This run uses the IHP SG13G2 PDK with a modified .lib file. The gates' delay, capacitance and power values were changed, so the results differ from those of the original IHP SG13G2. The other PDK files (.lef, .gds, wire RC) are unchanged.

**src/rtl/market_data_pkg.sv**
```systemverilog
// Shared types and constants for the market-data feed parsers.
// Holds the parser state encoding, legal symbol character bounds and field positions.
package market_data_pkg;

   localparam int SYM_W   = 16;
   localparam int PRICE_W = 16;
   localparam int WORD_W  = SYM_W + PRICE_W;

   localparam logic [7:0] CHAR_LO_DEF = 8'h41;
   localparam logic [7:0] CHAR_HI_DEF = 8'h5A;

   localparam int SYM_MSB   = 31;
   localparam int SYM_LSB   = 16;
   localparam int PRICE_MSB = 15;
   localparam int PRICE_LSB = 0;

   typedef enum logic [1:0] {
      IDLE  = 2'b00,
      CHECK = 2'b01,
      EMIT  = 2'b10
   } state_e;

   function automatic logic char_in_range(input logic [7:0] c,
                                          input logic [7:0] lo,
                                          input logic [7:0] hi);
      return (c >= lo) && (c <= hi);
   endfunction

endpackage

```
**src/rtl/market_data_field_check.sv**
```systemverilog
// Combinational packet validator: both symbol bytes must be legal characters
// and the price must be nonzero.
module market_data_field_check
   import market_data_pkg::*;
#(
   parameter int         SYM_W   = market_data_pkg::SYM_W,
   parameter int         PRICE_W = market_data_pkg::PRICE_W,
   parameter logic [7:0] CHAR_LO = CHAR_LO_DEF,
   parameter logic [7:0] CHAR_HI = CHAR_HI_DEF
) (
   input  logic [SYM_W+PRICE_W-1:0] word_i,
   output logic                     valid_o
);

   logic [SYM_W-1:0]   sym;
   logic [PRICE_W-1:0] price;
   logic               hi_ok;
   logic               lo_ok;
   logic               price_ok;

   assign sym   = word_i[SYM_W+PRICE_W-1:PRICE_W];
   assign price = word_i[PRICE_W-1:0];

   assign hi_ok    = char_in_range(sym[SYM_W-1 -: 8], CHAR_LO, CHAR_HI);
   assign lo_ok    = char_in_range(sym[7:0], CHAR_LO, CHAR_HI);
   assign price_ok = (price != '0);

   assign valid_o = hi_ok & lo_ok & price_ok;

endmodule

```
**src/rtl/market_data_parser.sv**
```systemverilog
// Market-data word parser: captures one word per data_valid rising edge,
// validates it and publishes symbol/price with a single-cycle output_valid pulse.
//
// state | meaning
// IDLE  | waiting for a data_valid rising edge
// CHECK | held word is being validated
// EMIT  | outputs just updated; output_valid drops here
module market_data_parser
   import market_data_pkg::*;
#(
   parameter int         SYM_W   = market_data_pkg::SYM_W,
   parameter int         PRICE_W = market_data_pkg::PRICE_W,
   parameter logic [7:0] CHAR_LO = CHAR_LO_DEF,
   parameter logic [7:0] CHAR_HI = CHAR_HI_DEF
) (
   input  logic                     clk,
   input  logic                     reset,
   input  logic [SYM_W+PRICE_W-1:0] data_in,
   input  logic                     data_valid,
   output logic [SYM_W-1:0]         symbol,
   output logic [PRICE_W-1:0]       price,
   output logic                     output_valid
);

   localparam int W = SYM_W + PRICE_W;

   state_e               state;
   state_e               state_d;
   logic                 dv_d;
   logic [W-1:0]         hold_q;
   logic [W-1:0]         hold_d;
   logic [SYM_W-1:0]     symbol_q;
   logic [SYM_W-1:0]     symbol_d;
   logic [PRICE_W-1:0]   price_q;
   logic [PRICE_W-1:0]   price_d;
   logic                 out_valid_q;
   logic                 out_valid_d;
   logic                 pkt_start;
   logic                 field_ok;

   market_data_field_check #(
      .SYM_W   (SYM_W),
      .PRICE_W (PRICE_W),
      .CHAR_LO (CHAR_LO),
      .CHAR_HI (CHAR_HI)
   ) u_field_check (
      .word_i  (hold_q),
      .valid_o (field_ok)
   );

   // A held data_valid is one packet; only the rising edge starts a capture.
   assign pkt_start = data_valid & ~dv_d;

   always_ff @(posedge clk or posedge reset) begin
      if (reset) begin
         state       <= IDLE;
         dv_d        <= 1'b0;
         hold_q      <= '0;
         symbol_q    <= '0;
         price_q     <= '0;
         out_valid_q <= 1'b0;
      end else begin
         state       <= state_d;
         dv_d        <= data_valid;
         hold_q      <= hold_d;
         symbol_q    <= symbol_d;
         price_q     <= price_d;
         out_valid_q <= out_valid_d;
      end
   end

   always_comb begin
      state_d     = state;
      hold_d      = hold_q;
      symbol_d    = symbol_q;
      price_d     = price_q;
      out_valid_d = 1'b0;
      case (state)
         IDLE: begin
            if (pkt_start) begin
               hold_d  = data_in;
               state_d = CHECK;
            end
         end
         CHECK: begin
            if (field_ok) begin
               symbol_d    = hold_q[W-1:PRICE_W];
               price_d     = hold_q[PRICE_W-1:0];
               out_valid_d = 1'b1;
               state_d     = EMIT;
            end else begin
               state_d = IDLE;
            end
         end
         EMIT:    state_d = IDLE;
         default: state_d = IDLE;
      endcase
   end

   assign symbol       = symbol_q;
   assign price        = price_q;
   assign output_valid = out_valid_q;

endmodule

```
**config.mk**
```make
export PLATFORM = ihp-sg13g2
export DESIGN_NAME = market_data_parser
export DESIGN_NICKNAME = d
export VERILOG_FILES = /design/src/rtl/market_data_pkg.sv /design/src/rtl/market_data_field_check.sv /design/src/rtl/market_data_parser.sv
export SDC_FILE = /design/constraint.sdc
export NUM_CORES = 1
export LEC_CHECK = 0
export BUFFER_PORTS_ARGS = -buffer_cell sg13g2_buf_2
export CAP_MARGIN = 20
export CORE_MARGIN = 24
export CORE_UTILIZATION = 49
export CTS_BUF_LIST = sg13g2_buf_8
export CTS_CLUSTER_DIAMETER = 60
export DETAILED_ROUTE_END_ITERATION = 10
export HOLD_SLACK_MARGIN = 0.12
export LIB_FILES = /design/modified/sg13g2_stdcell_typ_1p20V_25C.lib
export PLACE_DENSITY = 0.83
export SLEW_MARGIN = 20
export SYNTH_ARGS = -nofsm -noshare
export SYNTH_HDL_FRONTEND = slang
export SYNTH_SLANG_ARGS = --single-unit
export TNS_END_PERCENT = 10
```
**constraint.sdc**
```tcl
create_clock -name clk -period 2.89 [get_ports clk]
set_clock_uncertainty 0.15 [all_clocks]
set_input_delay 0.4335 -clock clk [delete_from_list [all_inputs] [get_ports clk]]
set_output_delay 0.4335 -clock clk [all_outputs]
set_load 0.05 [all_outputs]
```
**ihp-sg13g2_excerpts/config.mk**
```make
# Excerpt of ihp-sg13g2/config.mk
# The design's config.mk overrides what is set with ?=.
export DONT_USE_CELLS += \
sg13g2_lgcp_1 \
sg13g2_sighold \
sg13g2_slgcp_1 \
sg13g2_dfrbp_2
export CORE_MARGIN ?= 17.5
export PLACE_DENSITY ?= 0.65
export MIN_ROUTING_LAYER    ?= Metal2
export MAX_ROUTING_LAYER    ?= Metal5
```
**ihp-sg13g2_excerpts/tech.lef**
```lef
# Excerpt of ihp-sg13g2/lef/sg13g2_tech.lef
LAYER Metal2
  TYPE ROUTING ;
  DIRECTION VERTICAL ;
  PITCH 0.48 ;
  WIDTH 0.20 ;
END Metal2
LAYER Metal3
  TYPE ROUTING ;
  DIRECTION HORIZONTAL ;
  PITCH 0.42 ;
  WIDTH 0.20 ;
END Metal3
LAYER Metal4
  TYPE ROUTING ;
  DIRECTION VERTICAL ;
  PITCH 0.48 ;
  WIDTH 0.20 ;
END Metal4
LAYER Metal5
  TYPE ROUTING ;
  DIRECTION HORIZONTAL ;
  PITCH 0.42 ;
  WIDTH 0.20 ;
END Metal5
# Excerpt of ihp-sg13g2/lef/sg13g2_stdcell.lef
SITE CoreSite
  CLASS CORE ;
  SIZE 0.48 BY 3.78 ;
END CoreSite
```
**ihp-sg13g2_excerpts/setRC.tcl**
```tcl
# Excerpt of ihp-sg13g2/setRC.tcl
# Resistance in kohm and capacitance in pF, per um of wire. Final timing uses extracted values instead.
set_layer_rc -layer Metal2 -resistance 2.53519E-03 -capacitance 1.69121E-04
set_layer_rc -layer Metal3 -resistance 1.54329E-03 -capacitance 1.82832E-04
set_layer_rc -layer Metal4 -resistance 6.31424E-04 -capacitance 1.66454E-04
set_layer_rc -layer Metal5 -resistance 6.84051E-04 -capacitance 8.57431E-05
set_wire_rc -signal -resistance 2.07259E-03 -capacitance 1.73072E-04
set_wire_rc -clock -resistance 2.48603E-03 -capacitance 1.44812E-04
```
**ihp-sg13g2_excerpts/modified/cells.lib**
```liberty
/* modified .lib (not the original values) */
/* An excerpt, not the whole library; the values are the modified ones that the flow read. Cells:
   for some kinds of gate, the type with the most total area after synthesis of the first run. Some
   cells of the worst setup path after layout of the first run are included. Some of that path's
   arcs have their delay table, with only the index points near the path's slews and loads. Where
   several tables fit an arc's edges, the slowest sets its delay; tables that set no delay on this
   path are left out. The other tables are samples, cut to their first index points. Other cells,
   attributes and tables are omitted. */
/* /design/modified/sg13g2_stdcell_typ_1p20V_25C.lib (modified) */
library (sg13g2_stdcell_typ_1p20V_25C) {
  delay_model : table_lookup;
  capacitive_load_unit (1,pf);
  leakage_power_unit : "1pW";
  time_unit : "1ns";
  voltage_unit : "1V";
  nom_voltage : 1.2;
  power_lut_template (POWER_7x7ds1) {
    variable_1 : input_transition_time;
    variable_2 : total_output_net_capacitance;
  }
  lu_table_template (TIMING_DELAY_7x7ds1) {
    variable_1 : input_net_transition;
    variable_2 : total_output_net_capacitance;
  }
  power_lut_template (passive_POWER_7x1ds1) {
    variable_1 : input_transition_time;
  }
  cell (sg13g2_a21oi_1) {
    area : 9.072;
    cell_leakage_power : 178.584;
    pin (Y) {
      direction : "output";
      function : "!((A1*A2)+B1)";
      max_capacitance : 0.3;
      timing () {
        related_pin : "A1";
        timing_sense : negative_unate;
        timing_type : combinational;
        cell_rise (TIMING_DELAY_7x7ds1) {
          index_1 ("0.0186, 0.0966");
          index_2 ("0.001, 0.0234");
          values ( \
            "0.0572304, 0.218018", \
            "0.0886303, 0.257618" \
          );
        }
      }
    }
    pin (A1) {
      direction : "input";
      capacitance : 0.00364684;
    }
    pin (A2) {
      direction : "input";
      capacitance : 0.00368988;
    }
    pin (B1) {
      direction : "input";
      capacitance : 0.00348273;
    }
  }
  cell (sg13g2_buf_1) {
    area : 7.2576;
    pin (X) {
      direction : "output";
      function : "A";
      max_capacitance : 0.3;
      timing () {
        related_pin : "A";
        timing_sense : positive_unate;
        timing_type : combinational;
        cell_rise (TIMING_DELAY_7x7ds1) {
          index_1 ("0.3294, 0.6408");
          index_2 ("0.0234, 0.039, 0.0648, 0.108");
          values ( \
            "0.289867, 0.352046, 0.45445, 0.626095", \
            "0.356081, 0.417727, 0.520001, 0.691009" \
          );
        }
      }
    }
    pin (A) {
      direction : "input";
      capacitance : 0.00291977;
    }
  }
  cell (sg13g2_buf_16) {
    area : 45.36;
    cell_leakage_power : 2355.16;
    pin (X) {
      direction : "output";
      function : "A";
      max_capacitance : 4.8;
      internal_power () {
        related_pin : "A";
        rise_power (POWER_7x7ds1) {
          index_1 ("0.0186, 0.0966");
          index_2 ("0.001, 0.3744, 0.624");
          values ( \
            "0.043216, 0.0480923, 0.0484173", \
            "0.0425365, 0.045921, 0.0470442" \
          );
        }
      }
    }
    pin (A) {
      direction : "input";
      capacitance : 0.0219944;
    }
  }
  cell (sg13g2_buf_2) {
    area : 9.072;
    pin (X) {
      direction : "output";
      function : "A";
      max_capacitance : 0.6;
      timing () {
        related_pin : "A";
        timing_sense : positive_unate;
        timing_type : combinational;
        cell_rise (TIMING_DELAY_7x7ds1) {
          index_1 ("0.0186, 0.0966");
          index_2 ("0.001, 0.0468");
          values ( \
            "0.0801777, 0.180469", \
            "0.133717, 0.235554" \
          );
        }
      }
    }
    pin (A) {
      direction : "input";
      capacitance : 0.00337885;
    }
  }
  cell (sg13g2_dfrbpq_1) {
    area : 48.9888;
    cell_leakage_power : 551.357;
    pin (Q) {
      direction : "output";
      function : "IQ";
      max_capacitance : 0.3;
      timing () {
        related_pin : "CLK";
        timing_sense : non_unate;
        timing_type : rising_edge;
        cell_rise (TIMING_DELAY_7x7ds1) {
          index_1 ("0.0186, 0.0966");
          index_2 ("0.001, 0.0234");
          values ( \
            "0.209458, 0.296885", \
            "0.259803, 0.348001" \
          );
        }
      }
    }
    pin (CLK) {
      direction : "input";
      capacitance : 0.00362828;
      internal_power () {
        rise_power (passive_POWER_7x1ds1) {
          index_1 ("0.0186, 0.0966");
          values ( \
            "0.00596527, 0.00575667" \
          );
        }
      }
    }
    pin (D) {
      direction : "input";
      capacitance : 0.0018597;
    }
    pin (RESET_B) {
      direction : "input";
      capacitance : 0.00666352;
    }
    ff (IQ,IQN) {
      clear : "RESET_B'";
      clocked_on : "CLK";
      next_state : "D";
    }
  }
  cell (sg13g2_inv_1) {
    area : 5.4432;
    pin (Y) {
      direction : "output";
      function : "!(A)";
      max_capacitance : 0.3;
      timing () {
        related_pin : "A";
        timing_sense : negative_unate;
        timing_type : combinational;
        cell_fall (TIMING_DELAY_7x7ds1) {
          index_1 ("0.0186, 0.0966");
          index_2 ("0.001, 0.0234, 0.039");
          values ( \
            "0.0246559, 0.0894638, 0.132194", \
            "0.0492084, 0.146134, 0.192798" \
          );
        }
      }
    }
    pin (A) {
      direction : "input";
      capacitance : 0.00375636;
    }
  }
  cell (sg13g2_inv_2) {
    area : 7.2576;
    cell_leakage_power : 113.36;
    pin (Y) {
      direction : "output";
      function : "!(A)";
      max_capacitance : 0.6;
    }
    pin (A) {
      direction : "input";
      capacitance : 0.00743409;
    }
  }
  cell (sg13g2_mux2_1) {
    area : 18.144;
    cell_leakage_power : 241.412;
    pin (X) {
      direction : "output";
      function : "(!S*A0)+(S*A1)";
      max_capacitance : 0.3;
      timing () {
        related_pin : "S";
        timing_sense : negative_unate;
        timing_type : combinational;
        when : "(A0 * !A1)";
        cell_fall (TIMING_DELAY_7x7ds1) {
          index_1 ("0.3294, 0.6408");
          index_2 ("0.001, 0.0234, 0.039");
          values ( \
            "0.210355, 0.272377, 0.306497", \
            "0.252312, 0.314357, 0.348566" \
          );
        }
      }
      internal_power () {
        related_pin : "S";
        rise_power (POWER_7x7ds1) {
          index_1 ("0.0186, 0.0966, 0.174");
          index_2 ("0.001, 0.0234");
          values ( \
            "0.00807833, 0.00841706", \
            "0.00799703, 0.00831859", \
            "0.00796926, 0.00822781" \
          );
        }
      }
    }
    pin (A0) {
      direction : "input";
      capacitance : 0.00333666;
    }
    pin (A1) {
      direction : "input";
      capacitance : 0.00346153;
    }
    pin (S) {
      direction : "input";
      capacitance : 0.00606037;
    }
  }
  cell (sg13g2_nand2_1) {
    area : 7.2576;
    cell_leakage_power : 123.493;
    pin (Y) {
      direction : "output";
      function : "!(A*B)";
      max_capacitance : 0.3;
      timing () {
        related_pin : "A";
        timing_sense : negative_unate;
        timing_type : combinational;
        cell_rise (TIMING_DELAY_7x7ds1) {
          index_1 ("0.0186, 0.0966");
          index_2 ("0.001, 0.0234, 0.039");
          values ( \
            "0.0306693, 0.117261, 0.17563", \
            "0.0590026, 0.174843, 0.235293" \
          );
        }
      }
    }
    pin (A) {
      direction : "input";
      capacitance : 0.00343426;
    }
    pin (B) {
      direction : "input";
      capacitance : 0.00354396;
    }
  }
  cell (sg13g2_nor4_1) {
    area : 10.8864;
    cell_leakage_power : 157.624;
    pin (Y) {
      direction : "output";
      function : "!(A+B+C+D)";
      max_capacitance : 0.3;
      timing () {
        related_pin : "D";
        timing_sense : negative_unate;
        timing_type : combinational;
        cell_rise (TIMING_DELAY_7x7ds1) {
          index_1 ("0.0186, 0.0966");
          index_2 ("0.0234, 0.039, 0.0648");
          values ( \
            "0.289581, 0.445478, 0.703053", \
            "0.311236, 0.467861, 0.726243" \
          );
        }
      }
    }
    pin (A) {
      direction : "input";
      capacitance : 0.00307635;
    }
    pin (B) {
      direction : "input";
      capacitance : 0.00309309;
    }
    pin (C) {
      direction : "input";
      capacitance : 0.0030615;
    }
    pin (D) {
      direction : "input";
      capacitance : 0.00291757;
    }
  }
  cell (sg13g2_o21ai_1) {
    area : 9.072;
    cell_leakage_power : 172.23;
    pin (Y) {
      direction : "output";
      function : "!((A1+A2)*B1)";
      max_capacitance : 0.3;
      timing () {
        related_pin : "A1";
        timing_sense : negative_unate;
        timing_type : combinational;
        cell_rise (TIMING_DELAY_7x7ds1) {
          index_1 ("0.0186, 0.0966, 0.174");
          index_2 ("0.001, 0.0234");
          values ( \
            "0.0929097, 0.310842", \
            "0.132534, 0.355884", \
            "0.158299, 0.394433" \
          );
        }
      }
    }
    pin (A1) {
      direction : "input";
      capacitance : 0.00337155;
    }
    pin (A2) {
      direction : "input";
      capacitance : 0.0033406;
    }
    pin (B1) {
      direction : "input";
      capacitance : 0.00320963;
    }
  }
  cell (sg13g2_or2_1) {
    area : 9.072;
    cell_leakage_power : 94.2139;
    pin (X) {
      direction : "output";
      function : "(A+B)";
      max_capacitance : 0.3;
      timing () {
        related_pin : "A";
        timing_sense : positive_unate;
        timing_type : combinational;
        cell_rise (TIMING_DELAY_7x7ds1) {
          index_1 ("0.0186, 0.0966, 0.174");
          index_2 ("0.001, 0.0234, 0.039");
          values ( \
            "0.0518574, 0.112554, 0.152512", \
            "0.086048, 0.147226, 0.187233", \
            "0.108097, 0.170075, 0.210044" \
          );
        }
      }
    }
    pin (A) {
      direction : "input";
      capacitance : 0.00264156;
    }
    pin (B) {
      direction : "input";
      capacitance : 0.00245792;
    }
  }
}
```
# results with the modified .lib
**Cells and area after synthesis of the first run, for the excerpt's cell types**

Instances and area:

| cell | number | total area (um^2) |
|---|---|---|
| dfrbpq_1 | 68 | 3331.2 |
| mux2_1 | 53 | 961.6 |
| buf_16 | 3 | 136.1 |
| nor4_1 | 8 | 87.1 |
| buf_2 | 4 | 36.3 |
| nand2_1 | 4 | 29.0 |
| or2_1 | 3 | 27.2 |
| a21oi_1 | 2 | 18.1 |
| o21ai_1 | 2 | 18.1 |
| inv_2 | 2 | 14.5 |
| inv_1 | 2 | 10.9 |
| types not in the excerpt (8) | 17 | 241.3 |
| total | 168 | 4911.6 |

**Slew, load and delay along the final worst setup path of the first run**

With extracted wires. A load is pins plus wire; the timer also models wire resistance, so a delay can differ from the table's value at that load.

- Kind: input -> register
- Arrival at the input port: 0.4335 ns

Arcs:

| cell | arc | edge in and out | wire delay to the input (ns) | input slew (ns) | fanout | load (pF) | arc delay (ns) |
|---|---|---|---|---|---|---|---|
| dlygate4sd3_1 | A->X | rise->rise | 0.0001 | 0.0002 | 1 | 0.0066 | 0.5077 |
| buf_2 | A->X | rise->rise | 0.0001 | 0.0674 | 2 | 0.0083 | 0.1298 |
| inv_1 | A->Y | rise->fall | 0.0001 | 0.0432 | 1 | 0.0051 | 0.0461 |
| nor4_1 | D->Y | fall->rise | 0.0001 | 0.0320 | 7 | 0.0367 | 0.4258 |
| buf_1 | A->X | rise->rise | 0.0003 | 0.5485 | 7 | 0.0554 | 0.4626 |
| mux2_1 | S->X | rise->fall | 0.0006 | 0.3304 | 1 | 0.0041 | 0.2190 |

- Data arrival time: 2.2256 ns
- Required time: 2.9585 ns
- Path slack: 0.7329 ns

# results with the modified .lib
==> results.yml, run 1 <==
place:
  port-buffer-count: 67
  placedInstanceArea_um2: 5490
  gp_routability_congestion: 0.549
  dp_hpwl_um: 6910
synthesis:
  synthesis.instances: 168
  synth_fp_nets: 203
  synthDistinctLibCells: 19
  ys_seq_elements: 68
  yosysWarnings: 1
  mappedNetlistArea_um2: 4910
  post_synth.cell_area_avg_um2: 29.2
  synth-seq-area-share_pct: 67.8
cts:
  clk_transition_reported_paths_ps: 50
  post-cts-setup-buffer-count: 0
  insertion_delay_ps: 370
  tritoncts.num_buffers: 17
  cts_hold_repair.buffers: 6
  clk_path_buf_depth: 2
  tritoncts: "done"
  cts-resized-gates: 0
  clkSinkCount: 68
  clk_root_buffer_cell: "sg13g2_buf_8"
  clock_tree.htree_level_count: 4
sta:
  fin_tns_setup_ps: 0
  setup_viol: 0
  rsz0062_at_grt: "false"
  maxSlewViolCount: 0
  fin_crit_sh_pct: 74.6
  tightest_slew_ps: 549
  timing.final.crit_period_ps: 2160
  maxSlewHeadroom_pct: 78.1
  timing_hold_violations_final: 0
  fanout_violations: 1
  max_clock_freq_ghz: 0.464
worst_setup_path:
  crit-reg2reg-launch: "hold_q[25]$_DFFE_PP0P_"
  crit_path_start_kind: "input port"
  cp_max_fo: 7
  critical_path_arrival_ps: 2230
  required_time_of_the_worst_setup_path_ps: 2960
  regToRegSetupSlack_ps: 840
  crit_type: "in -> reg"
  startpoint: "data_valid"
  r2r_end: "price[13]$_DFFE_PP0P_"
  worst-r2r-cell-count: 7
  endpoint: "hold_q[7]$_DFFE_PP0P_"
  critical_path.endpoint_type: "register"
global_routing:
  gr-max-usage-layer: "Metal2"
  gr-usage-all-layers_pct: 5.73
  grtUsagemetal4_pct: 0
  grt_max_degree: 17
  gr_layer_usage_metal2_pct: 12.9
  grt_remaining_overflow: 0
  globalRoutemetal3Util_pct: 10.3
  via_count_of_the_first_global_routing_pass: 1822
  grt_pass1_wl_um: 13200
  grt_antenna_before_repair: 0
floorplan:
  fp.dieArea_um2: 21900
  die_w_um: 148
  rows: 25
  die-height_um: 148
  io_pins: 68
  floorplan.core_area_um2: 9430
  taps: 0
  starting_density_pct: 52.1
route:
  totalWireLength_um: 8860
  post_drt_via_cell_ratio: 5.48
  route.vias.total: 1596
  dr_wl_metal3_um: 4310
  detail_route.drc_violations: 0
  metal2Wirelength_um: 4510
  routed_wire_length_on_metal4_um: 34
  drt-pass1-iter-count: 4
  average_wire_per_standard_cell_um: 30.5
  detail-route-antenna-nets: 0
  drt_iter0_drc: 55
cells_and_area:
  flow.area_growth_from_synthesis_pct: 25.6
  final_net_count: 316
  final_layout_size_suffix_gt1_share_pct: 32.6
  insertedDiodeCount: 0
  post-route-cell-area_um2: 6170
power:
  power.density_nw_per_um2: 270
  ir_drop_uv: 2970
  power.static_leakage_nw: 359
flow_run:
  cap_viol_max_count: 0
run_status:
  failed_checks: "max-fanout violations"
  outcome: "complete, but fails checks"
min_path:
  type_of_the_tightest_min_delay_check: "in -> reg"
area by class of cell:
type,instances,area (µm²)
inverter,5,36.3
multi-input combinational,87,1350
timing repair buffer,102,989
sequential,68,3330
clock inverter,12,65.3
clock buffer,17,401
fill,422,3260
power by group:
group | switching (W) | total (W) | internal, W
Clock | 0.000315 | 0.000576 | 0.000260
Combinational | 0.000154 | 0.000247 | 0.0000930
Sequential | 0.0000667 | 0.000840 | 0.000774
Total | 0.000536 | 0.00166 | 0.00113
state kept, by name, summed over array words and instances, names as in the netlist:
register      flops
hold_q           32
price            16
symbol           16
state             2
dv_d              1
output_valid      1
synth_stat cells:
cell type,instances,area share [%]
sg13g2_nand2b_1,1,0.18
sg13g2_nor4_1,8,1.8
sg13g2_buf_2,4,0.74
sg13g2_buf_16,3,2.8
sg13g2_buf_8,1,0.48
sg13g2_or2_1,3,0.55
sg13g2_inv_2,2,0.30
sg13g2_nand2_1,4,0.59
sg13g2_nor2_1,2,0.30
sg13g2_inv_4,1,0.22
sg13g2_dfrbpq_1,68,68
sg13g2_a21oi_1,2,0.37
sg13g2_nor2b_1,4,0.74
sg13g2_nand4_1,2,0.44
sg13g2_nor4_2,3,1.3
sg13g2_inv_1,2,0.22
sg13g2_o21ai_1,2,0.37
sg13g2_mux2_1,53,20
sg13g2_mux2_2,3,1.2
worst min path at each step:
stage                                 from                      to  slack, ps  cells past startpoint
floorplan           hold_q[23]$_DFFE_PP0P_  hold_q[23]$_DFFE_PP0P_        230                      1
global placement    symbol[13]$_DFFE_PP0P_  symbol[13]$_DFFE_PP0P_        190                      1
detailed placement  symbol[13]$_DFFE_PP0P_  symbol[13]$_DFFE_PP0P_        190                      1
CTS                            data_in[15]  hold_q[15]$_DFFE_PP0P_        120                      2
global route                   data_in[10]  hold_q[10]$_DFFE_PP0P_        120                      2
finish                         data_in[15]  hold_q[15]$_DFFE_PP0P_        140                      2
per-stage QoR:
stage | hold WS, ps | total power [W] | std cells | worst slack, ps | utilization (%)
detailed placement | 188 | 0.00109 | 249 | 836 | 58.2
floorplan | 231 | 0.00101 | 168 | 16.5 | -
finish | 139 | 0.00166 | 291 | 733 | 65.4
global placement | 187 | 0.00109 | 249 | 838 | 58.2
global route | 120 | 0.00175 | 291 | 583 | 65.4
CTS | 122 | 0.00167 | 284 | 702 | 64.2
worst max-delay path: stages:
cell	delay, ps
sg13g2_dlygate4sd3_1	510
sg13g2_buf_2	130
sg13g2_inv_1	50
sg13g2_nor4_1	430
sg13g2_buf_1	460
sg13g2_mux2_1	220
cells in the final DEF, fill, tap and decap left out, drive strengths merged:
| cell type | count |
|---|---|
| nand2 | 4 |
| dfrbpq | 68 |
| a21oi | 2 |
| nand2b | 1 |
| nor4 | 11 |
| dlygate4sd3 | 13 |
| nand4 | 2 |
| inv | 17 |
| buf | 106 |
| mux2 | 56 |
| o21ai | 2 |
| nor2 | 2 |
| nor2b | 4 |
| or2 | 3 |
per-layer routing:
| layer | vias up | share of wire, % |
|---|---|---|
| Metal4 | 0 | 0.38 |
| Metal2 | 702 | 51 |
| Metal1 | 888 | - |
| Metal3 | 6 | 49 |
| Metal5 | - | 0 |
kinds of logic (layout without fill, tap and decap cells):
| group | after synthesis | count (layout) | share of synthesized area, % |
|---|---|---|---|
| muxes | 56 | 56 | 20.8 |
| DFF | 68 | 68 | 67.8 |
| AOI/OAI and AO/OA | 4 | 4 | 0.739 |
| and+or+nand+nor | 27 | 27 | 5.91 |
| buffers and inverters | 13 | 136 | 4.73 |
(Power assumes the default switching activity.)
==> run 2: changes to the inputs <==
CORE_UTILIZATION = 50   (was 49)
PLACE_DENSITY = 0.81   (was 0.83)
clock period = 2.2 ns   (was 2.89 ns; I/O delays follow)
# results with the modified .lib
==> run 2 against run 1 <==
  * The flow still finishes with violations (max-fanout violations)
  * Clock-buffer cell count unchanged
  * Utilization up 4.3 points
  * Global-route usage up 0.29 points
  * Flip-flop and latch count unchanged
  * Non-clock buffer count up 22
  * Sequential share of layout area down 2.8 points
  * Sequential power up 31%
  * Final cell count up 7.6%
  * Critical path type unchanged
  * Largest cell class unchanged
==> results.yml, run 2 (same netlist as run 1, synthesis figures left out) <==
sta:
  fin_crit_sh_pct: 90.3
  timing.final.crit_period_ps: 1990
  fin_tns_setup_ps: 0
  timing_hold_violations_final: 0
  setup_viol: 0
  max_clock_freq_ghz: 0.504
  maxSlewViolCount: 0
  rsz0062_at_grt: "false"
  whs_ps: 202
  maxSlewHeadroom_pct: 84.9
  fanout_violations: 1
  tightest_slew_ps: 379
floorplan:
  rows: 25
  die-height_um: 147
  floorplan.core_area_um2: 9340
  io_pins: 68
  fp.dieArea_um2: 21600
  die_w_um: 147
  starting_density_pct: 52.6
  taps: 0
worst_setup_path:
  critical-path-slowest-cell: "sg13g2_dlygate4sd3_1"
  cpMostUsedCell: "sg13g2_buf_1"
  r2r_end: "symbol[14]$_DFFE_PP0P_"
  worst_path_largest_cell_delay_ps: 500
  crit_path_start_kind: "input port"
  required_time_of_the_worst_setup_path_ps: 2230
  crit_type: "in -> reg"
  critPathTopFamily: "buffers and inverters"
  worstPathCellList: "dlygate4sd3_1 -> buf_2 -> inv_1 -> nor4_1 -> buf_1 -> buf_1 -> nand2_1 -> o21ai_1"
  cp_max_fo: 8
  startpoint: "data_valid"
  crit_buf_inv: 5
  crit-reg2reg-launch: "hold_q[22]$_DFFE_PP0P_"
  regToRegSetupSlack_ps: 310
  critical_path_arrival_ps: 2010
  critical_path.endpoint_type: "register"
  worst-r2r-cell-count: 7
place:
  port-buffer-count: 67
  placedInstanceArea_um2: 5510
  dp_hpwl_um: 6640
  gp_routability_congestion: 0.540
cts:
  clkSinkCount: 68
  clk_root_buffer_cell: "sg13g2_buf_8"
  clock_tree.htree_level_count: 4
  tritoncts: "done"
  tritoncts.num_buffers: 17
  cts-resized-gates: 0
  insertion_delay_ps: 370
  clk_path_buf_depth: 2
  clk_transition_reported_paths_ps: 50
global_routing:
  grt_remaining_overflow: 0
  via_count_of_the_first_global_routing_pass: 1991
  grt_max_degree: 17
  grt_antenna_before_repair: 0
  gr-usage-all-layers_pct: 6.02
  grt_pass1_wl_um: 13900
cells_and_area:
  post-route-cell-area_um2: 6510
  final_common_cell: "sg13g2_buf_2"
  final_layout_size_suffix_gt1_share_pct: 31.6
  largest_reg_flops: 32
  commonest_cells_after_routing_fill_and_taps_aside: "72 x sg13g2_buf_2, 68 x sg13g2_dfrbpq_1, 53 x sg13g2_mux2_1, 33 x sg13g2_dlygate4sd3_1, 19 x sg13g2_buf_1"
  regMostFlops: "hold_q"
  insertedDiodeCount: 0
  flow.area_growth_from_synthesis_pct: 32.6
  final_net_count: 338
power:
  power.total_w: 0.00220
  power.density_nw_per_um2: 337
  ir_drop_uv: 2540
  power.static_leakage_nw: 340
min_path:
  hold_depth: 1
  whs_endpoint: "symbol[15]$_DFFE_PP0P_"
  type_of_the_tightest_min_delay_check: "reg -> reg"
  hold_path.startpoint: "symbol[15]$_DFFE_PP0P_"
flow_run:
  cap_viol_max_count: 0
run_status:
  outcome: "complete, but fails checks"
  failed_checks: "max-fanout violations"
route:
  routed_wire_length_on_metal4_um: 94
  detail_route.drc_violations: 0
  drt_iter0_drc: 122
  totalWireLength_um: 8940
  drt-pass1-iter-count: 4
  dr_wl_metal3_um: 4230
  average_wire_per_standard_cell_um: 28.6
  post_drt_via_cell_ratio: 5.41
  metal2Wirelength_um: 4620
  detail-route-antenna-nets: 0
  top_signal_layer_used: "Metal4"
  route.vias.total: 1692
==> run 2: cell type report <==
class / count / area, µm²
Fill cell: 375 / 2830
Inverter: 5 / 38.1
Timing Repair Buffer: 124 / 1330
Sequential cell: 68 / 3330
Clock inverter: 12 / 65.3
Multi-Input combinational cell: 87 / 1350
Clock buffer: 17 / 401
==> run 2: how the worst max path moves through the flow <==
stage	end	slack, ps	cells after the start
finish	hold_q[22]$_DFFE_PP0P_	210	8
global route	hold_q[22]$_DFFE_PP0P_	40	8
global placement	hold_q[22]$_DFFE_PP0P_	330	7
detailed placement	symbol[14]$_DFFE_PP0P_	330	7
floorplan	dv_d$_DFF_PP0_	410	1
CTS	hold_q[22]$_DFFE_PP0P_	220	8
==> run 2: timing repair <==
item / CTS / global route
setup buffers: 0 / 0
endpoints found under the hold margin: 33 / 0
hold buffers: 33 / 0
==> run 2: metal layers <==
metal | GRT usage [%] | vias to the layer above
Metal1 | - | 936
Metal2 | 14.3 | 745
Metal3 | 10.2 | 11
Metal4 | 0 | 0
Metal5 | 0 | -
==> run 2: power by group <==
part | internal [W] | switching [W]
combinational | 0.000134 | 0.000206
clock | 0.000342 | 0.000412
sequential | 0.00102 | 0.0000869
==> run 2: metrics by stage <==
step | instances | utilization, % | setup WS, ps
6_report | 313 | 69.7 | 214
5_1_grt | 313 | 69.7 | 38.8
4_1_cts | 313 | 69.7 | 219
3_5_place_dp | 251 | 59.0 | 329
3_3_place_gp | 250 | 58.9 | 332
2_1_floorplan | 168 | - | 410
==> run 3: changes to the inputs <==
SYNTH_HIERARCHICAL = 1   (was unset)
# results with the modified .lib
==> run 3 against run 2 <==
  * The flow still finishes with violations (max-fanout violations)
  * Largest power group unchanged
  * Die area grew 1.3%
  * Clock-buffer cell count is the same
  * Setup slack lost 20 ps
  * Combinational power grew 23%
  * Power grew 5.4%
  * Sequential share of layout area shrank 0.40 points
  * Global-route usage is essentially flat
  * Flip-flop and latch count is the same
  * First-iteration DRC count grew 27%
  * Maximum frequency shrank 1.0%
  * Design area grew 0.78%
  * Utilization shrank 0.13 points
==> results.yml, run 3 <==
run_status:
  failed_checks: "max-fanout violations"
  outcome: "complete, but fails checks"
route:
  drt_iter0_drc: 155
  route.vias.total: 1712
  post_drt_via_cell_ratio: 5.56
  detail-route-antenna-nets: 0
  detail_route.drc_violations: 0
  average_wire_per_standard_cell_um: 29.3
  drt-pass1-iter-count: 5
  totalWireLength_um: 9020
synthesis:
  yosysWarnings: 4
  synth_comb_area_leader: "multiplexers"
  netlist.area_leader.share_pct: 66.6
  synthesis.instances: 163
  synth-seq-area-share_pct: 66.6
  synth_fp_nets: 198
  mappedNetlistArea_um2: 5000
  ys_dominant_reg_cell: "sg13g2_dfrbpq_1"
  synthTopCellsByCount: "68 x sg13g2_dfrbpq_1, 60 x sg13g2_mux2_1, 7 x sg13g2_nor4_1, 5 x sg13g2_buf_8"
  synth_compound_gate_area_share_pct: 0.725
  top_post_synthesis_cells_by_area: "sg13g2_dfrbpq_1 67%, sg13g2_mux2_1 22%, sg13g2_buf_16 2.7%"
  post_synth.cell_area_avg_um2: 30.7
  synth_most_common_cell: "sg13g2_dfrbpq_1"
  synthDistinctLibCells: 18
  ys_seq_elements: 68
  synthXorXnorAreaFrac_pct: 0
  synth_top_cell_by_area: "sg13g2_dfrbpq_1"
  synth_mux_area_share_pct: 23.4
  simple_gate_share_of_the_synthesized_area_pct: 3.84
cells_and_area:
  ff_latch_area_um2: 3330
  final_net_count: 333
  commonest_cells_after_routing_fill_and_taps_aside: "72 x sg13g2_buf_2, 68 x sg13g2_dfrbpq_1, 60 x sg13g2_mux2_1, 33 x sg13g2_dlygate4sd3_1"
  final_layout_size_suffix_gt1_share_pct: 31.8
  n_fill_cell: 400
  largest_reg_flops: 32
  finalCoreUtilization_pct: 69.6
  insertedDiodeCount: 0
  flow.area_growth_from_synthesis_pct: 31.2
  final_common_cell: "sg13g2_buf_2"
  multi_input_comb_area_um2: 1400
  post-route-cell-area_um2: 6560
  regMostFlops: "hold_q"
cts:
  insertion_delay_ps: 370
  clk_transition_reported_paths_ps: 50
  clkSinkCount: 68
  tritoncts: "done"
  tritoncts.num_buffers: 17
  clock_tree.htree_level_count: 4
  cts-resized-gates: 0
  clk_path_buf_depth: 2
  clk_root_buffer_cell: "sg13g2_buf_8"
power:
  ir_drop_uv: 3540
  power.total_w: 0.00232
  power.density_nw_per_um2: 353
  power.static_leakage_nw: 336
worst_setup_path:
  startpoint: "hold_q[25]$_DFFE_PP0P_"
  crit-reg2reg-launch: "hold_q[25]$_DFFE_PP0P_"
  critical_path.endpoint_type: "register"
  cp_max_fo: 7
  worst_path_largest_cell_delay_ps: 350
  cpMostUsedCell: "sg13g2_nor4_1"
  critical_path_arrival_ps: 2070
  crit_type: "reg -> reg"
  crit_path_start_kind: "register"
  worstPathCellList: "nor4_1 -> nand2b_1 -> nand4_1 -> nor4_1 -> nand3b_1 -> buf_1 -> mux2_1"
  critical-path-slowest-cell: "sg13g2_buf_1"
  required_time_of_the_worst_setup_path_ps: 2270
flow_run:
  cap_viol_max_count: 0
sta:
  rsz0062_at_grt: "false"
  maxSlewHeadroom_pct: 83.9
  tightest_slew_ps: 402
  timing_hold_violations_final: 0
  fin_tns_setup_ps: 0
  timing.final.crit_period_ps: 2010
  setup_viol: 0
  whs_ps: 209
  fanout_violations: 1
  maxSlewViolCount: 0
  fin_crit_sh_pct: 91.2
  max_clock_freq_ghz: 0.499
floorplan:
  die-height_um: 148
  taps: 0
  fp.dieArea_um2: 21900
  rows: 25
  io_pins: 68
  starting_density_pct: 53.0
  die_w_um: 148
  floorplan.core_area_um2: 9430
place:
  gp_routability_congestion: 0.532
  dp_hpwl_um: 6590
  placedInstanceArea_um2: 5560
  port-buffer-count: 67
global_routing:
  gr-max-usage-layer: "Metal2"
  grt_antenna_before_repair: 0
  gr-usage-all-layers_pct: 5.98
  globalRoutemetal3Util_pct: 8.28
  grt_max_degree: 17
  grt_pass1_wl_um: 13800
  via_count_of_the_first_global_routing_pass: 1951
  gr_layer_usage_metal2_pct: 16.6
  grt_remaining_overflow: 0
  grtUsagemetal4_pct: 0
min_path:
  type_of_the_tightest_min_delay_check: "in -> async"
## run 3: changes by cell type after synthesis, sizes merged, moves of 2 or more
cell / before / now
or2: 3 / 1
mux2: 56 / 64
nand2: 4 / 1
nor2b: 4 / 0
nor2: 2 / 0
nor4: 11 / 9
## run 3: timing repair
action                                 CTS  global route
hold buffers                            33             0
endpoints found under the hold margin   33             0
setup buffers                            0             0
## run 3: path summary, 6_finish.rpt
kind / endpoint / slack [ps] / depth (start not counted)
worst max-delay path: price[9]$_DFFE_PP0P_ / 190 / 7
worst min-delay path: hold_q[21]$_DFFE_PP0P_ / 210 / 2
worst max register to register: price[9]$_DFFE_PP0P_ / 190 / 7
worst min register to register: symbol[4]$_DFFE_PP0P_ / 250 / 1
max in group asynchronous: hold_q[14]$_DFFE_PP0P_ / 1070 / 4
min in group clk: symbol[4]$_DFFE_PP0P_ / 250 / 1
## run 3: cell type report
| type | instances | area share, % |
|---|---|---|
| clock inverters | 12 | 0.995 |
| multi-input cells | 83 | 21.3 |
| inverters | 4 | 0.359 |
| repair buffers | 124 | 20.5 |
| clock buffers | 17 | 6.11 |
| flip-flops and latches | 68 | 50.7 |
## run 3: worst max-delay path, delay by kind of cell, from the launching register on
| family | cells | cell delay, ps |
|---|---|---|
| buffers and inverters | 1 | 350 |
| flip-flops | 1 | 310 |
| multiplexers | 1 | 180 |
| AND/OR/NAND/NOR | 5 | 850 |
## run 3: cells by family after synthesis
kind of cell	after synthesis
AO/OA/AOI/OAI	3
buffers and inverters	12
flip-flops	68
multiplexers	64
AND/OR/NAND/NOR	16
## run 3: layer usage
metal / share of wire, % / wire length [µm]
Metal2: 61 / 5500
Metal3: 38 / 3410
Metal4: 1.2 / 110
Metal5: 0 / 0
## run 3: stage by stage
| stage | setup WS (ps) | instances |
|---|---|---|
| after floorplan | 410 | 163 |
| after global placement | 307 | 246 |
| after detailed placement | 252 | 246 |
| after CTS | 195 | 308 |
| after global routing | 11.0 | 308 |
| final | 194 | 308 |
## run 3: power by group
group | total [W] | switching [W] | internal, W
registers | 0.00114 | 0.000102 | 0.00104
clock network | 0.000758 | 0.000416 | 0.000342
logic | 0.000418 | 0.000260 | 0.000158
